--- src/rtl/seq_ctrl.sv ---
// Instruction sequencer: fetch/decode/execute/write-back control with
// halt-request handling and a program counter / instruction register.
module seq_ctrl #(
   parameter int unsigned PC_W = 8
) (
   input  logic            clk,
   input  logic            rst_n,
   input  logic            run,
   input  logic            halt_req,
   input  logic [5:0]      instr_in,
   input  logic            mem_ack,
   output logic            mem_req,
   output logic [PC_W-1:0] pc,
   output logic [5:0]      ir,
   output logic            id_ce,
   output logic            exec_ce,
   output logic            wb_ce,
   output logic            busy,
   output logic            halted
);

   typedef enum logic [2:0] {
      S_IDLE,
      S_FETCH,
      S_DECODE,
      S_EXEC,
      S_WB,
      S_HALT
   } state_t;

   state_t state;
   state_t nxt;
   logic   halt_pend;

   always_comb begin
      nxt = state;
      case (state)
         S_IDLE, S_HALT: if (run && !halt_req) nxt = S_FETCH;
         S_FETCH:        if (mem_ack) nxt = S_DECODE;
         S_DECODE:       nxt = S_EXEC;
         S_EXEC:         nxt = S_WB;
         S_WB:           nxt = halt_pend ? S_HALT : S_FETCH;
         default:        nxt = S_IDLE;
      endcase
   end

   // Moore outputs are registered from the next state so they line up
   // exactly with the state register and clear asynchronously on reset.
   always_ff @(posedge clk or negedge rst_n) begin
      if (!rst_n) begin
         state     <= S_IDLE;
         pc        <= '0;
         ir        <= '0;
         halt_pend <= 1'b0;
         mem_req   <= 1'b0;
         id_ce     <= 1'b0;
         exec_ce   <= 1'b0;
         wb_ce     <= 1'b0;
         busy      <= 1'b0;
         halted    <= 1'b0;
      end else begin
         state   <= nxt;
         mem_req <= (nxt == S_FETCH);
         id_ce   <= (nxt inside {S_DECODE, S_EXEC, S_WB});
         exec_ce <= (nxt == S_EXEC);
         wb_ce   <= (nxt == S_WB);
         busy    <= !(nxt inside {S_IDLE, S_HALT});
         halted  <= (nxt == S_HALT);

         if (state == S_FETCH && mem_ack) begin
            ir <= instr_in;
            pc <= pc + PC_W'(1);
         end

         if (nxt == S_HALT)
            halt_pend <= 1'b0;
         else if (busy && halt_req)
            halt_pend <= 1'b1;
      end
   end

endmodule

--- config.mk ---
export PLATFORM = asap7
export DESIGN_NAME = seq_ctrl
export DESIGN_NICKNAME = d
export VERILOG_FILES = /design/src/rtl/seq_ctrl.sv
export SDC_FILE = /design/constraint.sdc
export NUM_CORES = 1
export LEC_CHECK = 0
export ABC_AREA = 1
export ABC_CLOCK_PERIOD_IN_PS = 365
export BUFFER_PORTS_ARGS = -buffer_cell BUFx4_ASAP7_75t_R
export CORE_ASPECT_RATIO = 0.75
export CORE_MARGIN = 1
export CORE_UTILIZATION = 45
export CORNER = BC
export CTS_BUF_LIST = BUFx8_ASAP7_75t_R
export CTS_CLUSTER_DIAMETER = 40
export DETAILED_ROUTE_END_ITERATION = 8
export PLACE_DENSITY_LB_ADDON = 0.25
export SYNTH_ARGS = -nofsm -noshare
export SYNTH_HDL_FRONTEND = slang
export SYNTH_SLANG_ARGS = --single-unit
--- constraint.sdc ---
# times in ps, capacitances in fF
create_clock -name clk -period 365 [get_ports clk]
set_input_delay 54.75 -clock clk [delete_from_list [all_inputs] [get_ports clk]]
set_output_delay 54.75 -clock clk [all_outputs]
set_load 3 [all_outputs]
### Word level (Yosys, flattened, before mapping)

Cells that the tools add are included.

| storage, ports and cells | value |
|---|---|
| register bits after elaboration | 24 |
| input bits | 11 |
| output and inout port bits | 20 |

| cells by class | value |
|---|---|
| add/sub/neg operators | 1 |
| equal/unequal tests | 10 |
| multiplexer cells | 6 |
| reduce and logical (&&, ||, !) cells | 11 |

Operators by type and width:

| kind | number |
|---|---|
| one-hot mux 3 bit (5 select lines) | 1 |
| == test 3 x 2 -> 1 bit (second input constant) | 4 |
| == test 3 bit (second input constant) | 4 |
| two-way mux 3 bit | 3 |
| adder 8 x 1 -> 8 bit (second input constant) | 1 |
| == test 3 x 1 -> 1 bit (second input constant) | 2 |
| zero test 3 bit | 2 |
| nonzero test 2 bit | 2 |
| logical AND 1 bit | 3 |
| nonzero test 3 bit | 1 |
| zero test 1 bit | 2 |
| two-way mux 1 bit | 2 |
| OR reduction 2 bit | 1 |

### Longest topological paths before layout

Gate-level depths: netlist of the first run.

| logic depth | value |
|---|---|
| depth after elaboration | 7 |
| depth in mapped cells | 8 |

### Worst setup path before layout of the first run

Ideal clock, no wire load.

| timing path | value |
|---|---|
| kind | register to register |
| from | register state[1] |
| to | register pc[4] |
| arrival time | 158.0 ps |
| required time | 350.3 ps |
| slack | 192.3 ps |
| stages on the path, launching flop included | 6 |
| clock period less this slack | 172.7 ps |
| path through | DFFASRHQNx1 -> NAND3x2 -> NOR2x2 -> NAND2x2 -> NOR2x2 -> XOR2x2 |

| on the way | value |
|---|---|
| cells in the longest elaborated chain, start to end | 2 |

RTL lines:

| item | RTL line | text |
|---|---|---|
| start: declaration | 31 | `state_t state;` |
| start signal: assignment | 62 | `state <= nxt;` |
| == test 3 x 1 -> 1 bit | 70 | `if (state == S_FETCH && mem_ack) begin` |
| logical AND 1 bit | 70 |  |
| end signal: assignment | 72 | `pc <= pc + PC_W'(1);` |
| end: declaration | 13 | `output logic [PC_W-1:0] pc,` |

Every way passes these cells.
A chain may end at the register's enable or synchronous reset.

### Worst setup path in the final report of the first run

| timing path | value |
|---|---|
| from | register state[2] |
| to | register pc[4] |

The elaborated chain is that of the path after synthesis.

==> metrics, run 1 <==
status finished, final reports clean; Slew Limit Fails 0; worst-skew pair later-pin latency 34 ps; Resized cells post-CTS 0; family with the most delay on the worst path simple AND/OR/NAND/NOR gates; highest clock rate 4821 MHz; Max Cap Viol 0; Worst Reg-to-Reg Cells 5; first-pass GRT wire length roughly 500 µm; Final Core Density 59.89%; Yosys warning count 1; WP data arrival 229 ps; Netlist Area Pre-Place 18.52 µm²; Yosys top cell area share 49.13%; Worst Setup SP state[2]; min-delay worst type in -> async; Syn Area/Cell 0.1518 µm²; die area 71.07 µm²; Final period util 56.83%; CTS buffer count 3; H-tree depth 1; WP buf/inv 0; total negative slack 0 ps; Final setup viols 0; RePlAce Congestion 0.4966; Die H 7.555 µm; initial core utilization 46.69%; Pwr per Cell Area 24850 nW/µm²; clk sinks 24; DRT Wirelength 270 µm; area share of fa/ha/maj cells after synthesis 0%; cell mode on critical path NOR2x2; CP required around 390 ps; Vias 1050; Peak VDD IR 5.704 mV; CTS root buf BUFx8; chip width around 9.4 µm; largest net degree at the start of global routing 25; top cells by area, synth DFFASRHQNx1, INVx1, NOR2x1; largest family of logic cells by synthesized area simple AND/OR/NAND/NOR gates; Reg clk slew, reported paths approximately 13 ps; number of global-route vias before repair 1150; fin crit period 207.4 ps; WL/cell about 1.3 µm; Worst Tran Pin Value 76.27 ps; Post-DP Area between 20 and 25 µm²; Distinct cells, synth 22; Levels on crit path 5; setup bufs post-CTS 0; simple-gate share of the synthesized area 26.93%; Critical Path Sink Type register; clk_skew about 1.2 ps; drt first pass iters 2; post-route cell area 23.75 µm²; nets ~190; # IOs 31; input/output buffers 30; gr usage total 5.319%; share of cells above drive strength 1 32.57%; Setup CP Type reg -> reg; Final Hold Fails 0; launch point of the worst reg-to-reg path state[2]; Worst path slowest cell DFFASRHQNx1; hold_buf cts 0; delay of the slowest cell on the worst path 71 ps; total gr overflow 0; core area 39.66 µm²; LEAKAGE 0.01196 µW; n_diodes 0; drt via density 4.884; P&R area growth vs syn 28.26%; Synth area leader DFFASRHQNx1; TritonCTS clock tree built; unrepaired setup endpoints after global routing no; most frequent cells in the layout BUFx4, INVx1, DFFASRHQNx1, TIEHIx1, NOR2x1; row count 20; DPL Wire Length 222.2 µm; #FFs+latches synth 24; Compound-Gate Fraction of Synth Area 6.772%; XOR/XNOR Fraction of Synth Area 4.331%; commonest non-fill, non-tap cell in the layout BUFx4; number of DRC markers in iteration 0 17; Clock Path Buffers 2; worst-path fanout max 17; relative slew slack 76.17%; startpoint types register; Seq/Total Area, Yosys 49.13%; CP Cell Sequence NAND3x2 > NOR2x2 > NAND2x2 > NOR2x2 > XOR2x2; DRT antenna net count 0; Post-Syn Instances 122; drt drc 0
## cells in the mapped netlist
library cell,n
NOR3x1,3
BUFx12f,1
INVx1,28
AOI21x1,2
AND2x2,3
OR3x1,1
NAND3x1,5
XOR2x2,5
NOR2x2,4
INVx5,2
INVx2,2
TIEHIx1,1
OAI21x1,2
DFFASRHQNx1,24
AND2x4,1
NAND2x1,6
NAND3x2,1
INVx4,1
AO21x1,9
NAND2x2,4
NOR2x1,14
BUFx6f,3
## worst paths after layout
path                       slack, ps  endpoint
max                              158     pc[4]
min                               27     ir[3]
max reg2reg                      158     pc[4]
min reg2reg                       42     pc[5]
max in group asynchronous        326   exec_ce
min in group clk                  38     ir[2]
## worst register-to-register path: stages (launching register included)
cell,delay (ps)
DFFASRHQNx1,71
NAND3x2,30
NOR2x2,32
NAND2x2,24
NOR2x2,12
XOR2x2,26
## flip-flops by register name, indices dropped and copies added (netlist names)
signal     cells
wb_ce          1
halted         1
exec_ce        1
id_ce          1
busy           1
ir             6
state          3
pc             8
halt_pend      1
mem_req        1
## per-stage QoR
| step | instances | setup WS, ps | total power, µW | hold WS (ps) |
|---|---|---|---|---|
| final | 215 | 157.6 | 590.3 | 27.34 |
| after global routing | 215 | 148.7 | 612.9 | 28.36 |
| after CTS | 215 | 156.3 | 596.3 | 28.07 |
| after detailed placement | 211 | 158.1 | 515.6 | 42.12 |
| after global placement | 211 | 162.3 | 512.2 | 41.36 |
| after floorplan | 145 | 192.3 | 445.5 | 37.85 |
## routing by layer
layer	wire, µm	track usage, %
M5	14	1.939
M4	22	2.846
M2	105	10.93
M7	0	0
M3	128	10.50
M6	0	0
## final cells by class
cell class	count	area [µm²]
inverter	33	1.633
clock buffer	4	0.6998
timing repair buffer	30	3.062
fill	227	15.91
multi-input combinational	60	7.042
sequential	24	9.098
tap	40	1.166
tie	24	1.050
## power breakdown
| group | switching (µW) | leakage, µW | internal [µW] | total [µW] |
|---|---|---|---|---|
| sequential | 45.1 | 0.00276 | 162 | 207 |
| clock | 30.3 | 0.000609 | 49.6 | 79.9 |
| combinational | 157 | 0.00859 | 146 | 304 |
## logic make-up after synthesis
logic type      after synthesis
compound gates               13
other cells                   1
flops                        24
xor+xnor                      5
simple gates                 42
buf+inv                      37
(Power assumes the default switching activity.)
==> inputs of run 2 (changes only) <==
- ABC_AREA: 1 -> 0
- ABC_CLOCK_PERIOD_IN_PS: 365 -> 170
- clock period: 365 -> 170 ps (I/O delays scaled with it)
==> metrics, run 2 <==
status finished with violations; violated checks negative setup slack; unrepaired setup endpoints after global routing yes; Post-synth ARST share 100.0%; share of cells above drive strength 1 42.68%; post-route cell area around 22 µm²; XOR/XNOR Fraction of Synth Area 6.336%; Post-DP Area 21.21 µm²; P&R area growth vs syn 38.47%; RePlAce Congestion around 0.5; row count 18; Final Core Density 66.49%; Yosys top cell area share 57.30%; Place WS 1.606 ps; Synth top cells by count INVx1, DFFASRHQNx1, AO21x1; Max Cap Viol 0; chip width 8.858 µm; drt via density 5.120; n_diodes 0; number of DRC markers in iteration 0 23; CTS buffer count 3; die area 63.28 µm²; Yosys warning count 1; H-tree depth 1; worst-skew pair later-pin latency ~34 ps; most frequent cells in the layout BUFx4, INVx1, DFFASRHQNx1, TIEHIx1, AO21x1; worst-path fanout max 7; total gr overflow 0; nets around 180; Setup CP Type reg -> reg; clk sinks 24; Seq/Total Area, Yosys 57.30%; LEAKAGE between 0.01 and 0.015 µW; first-pass GRT wire length approximately 450 µm; commonest non-fill, non-tap cell in the layout BUFx4; Pwr per Cell Area 52950 nW/µm²; Syn Area/Cell approximately 0.16 µm²; DRT antenna net count 0; DRT Wirelength between 200 and 300 µm; Final setup viols 2; initial core utilization between 40% and 50%; relative slew slack 83.77%; Final Hold Fails 0; Clock Path Buffers 2; startpoint types register; CP required between 150 and 200 ps; simple-gate share of the synthesized area between 10% and 20%; input/output buffers 30; Peak VDD IR 11.04 mV; clk_skew between 1 and 1.5 ps; top cells by area, synth DFFASRHQNx1, INVx1, AO21x1; Die H about 7.1 µm; TritonCTS clock tree built; drt first pass iters 2; CTS root buf BUFx8; DPL Wire Length 201.7 µm; top-count cell post-synth INVx1; gr usage total 5.675%; number of global-route vias before repair 1039; Post-Syn Instances slightly above 100; largest net degree at the start of global routing 25; Critical Path Sink Type register; #FFs+latches synth 24; WL/cell 1.300 µm; Final period util 100.2%; Vias ~1000; Reg with most FFs pc; Reg clk slew, reported paths 12 ps; Most used DFF post-synth DFFASRHQNx1; highest clock rate 5869 MHz; drt drc 0; Netlist Area Pre-Place 15.88 µm²; number of flip-flops in the largest register 8; Synth area leader DFFASRHQNx1; biggest regs pc x8, ir x6, state x3; PnR worst setup slack -0.3823 ps; min-delay worst type in -> async; # IOs 31; Slew Limit Fails 0; core area between 30 and 40 µm²; fin crit period between 150 and 200 ps; area share of fa/ha/maj cells after synthesis 0%; Worst Tran Pin Value 51.94 ps; Resized cells post-CTS 0; Distinct cells, synth 26; Compound-Gate Fraction of Synth Area 9.826%; largest family of logic cells by synthesized area simple AND/OR/NAND/NOR gates; WP data arrival 191 ps
run 2: changes by cell type in the layout (fill, tap and decap cells not counted), moves of 4 or more:
cell	change
NOR2x1	-13
BUFx3	+7
OR2x2	+6
AND2x2	+5
NAND2x1	-5
NAND3x1	-5
XOR2x2	-5
NOR2x2	-4
run 2: metrics by stage:
step,hold slack [ps],setup TNS [ps],std cells,total power [µW]
global route,8.956,-12.57,200,1206
detailed placement,34.31,0,194,1020
global placement,34.54,0,194,1014
CTS,9.703,-0.2652,198,1161
finish,7.505,-0.6106,200,1164
floorplan,8.597,0,125,815.0
run 2: logic make-up (layout without fill, tap and decap cells):
kind of cell	count (synthesis)	in the layout
compound gates	15	15
xor+xnor	6	6
buf+inv	27	66
flops	24	24
other cells	1	24
simple gates	29	29
run 2: path summary, 6_finish.rpt:
path	start	end	slack, ps	cells after the start
min in group clk	instr_in[1]	ir[1]	21	3
max in group asynchronous	rst_n	mem_req	146	2
worst max-delay path	state[1]	pc[7]	-0.4	4
worst min register to register	pc[7]	pc[7]	42	2
worst min-delay path	rst_n	pc[5]	8	2
worst max register to register	state[1]	pc[7]	-0.4	4
run 2: report_power, final:
group          switching, µW  internal, µW
registers               67.5           354
clock network           59.7          80.3
logic                    264           339
total                    392           773
run 2: repair_timing:
item | CTS | global route
setup buffers | 0 | 2
hold buffers | 1 | 0
setup endpoints to repair | 2 | 6
endpoints found under the hold margin | 14 | 0
pin swaps | 1 | 3
run 2: worst max-delay path: stages, from the launching register on:
cell and delay [ps]:
DFFASRHQNx1 59, NAND2x2 10, OR5x2 42, OR5x1 35
XNOR2x1 10
run 2: routing by layer:
| metal | GRT usage, % | routed length (µm) |
|---|---|---|
| M2 | 11.82 | 95 |
| M3 | 10.71 | 118 |
| M4 | 2.231 | 24 |
| M5 | 3.366 | 22 |
| M6 | 0 | 0 |
| M7 | 0 | 0 |
run 2: final cells by class:
class / instances / area, µm²
Tie cell: 24 / 1.050
Clock buffer: 3 / 0.5249
Multi-Input combinational cell: 50 / 5.424
Inverter: 25 / 1.094
Tap cell: 36 / 1.050
Fill cell: 192 / 11.08
Timing Repair Buffer: 38 / 3.747
Sequential cell: 24 / 9.098
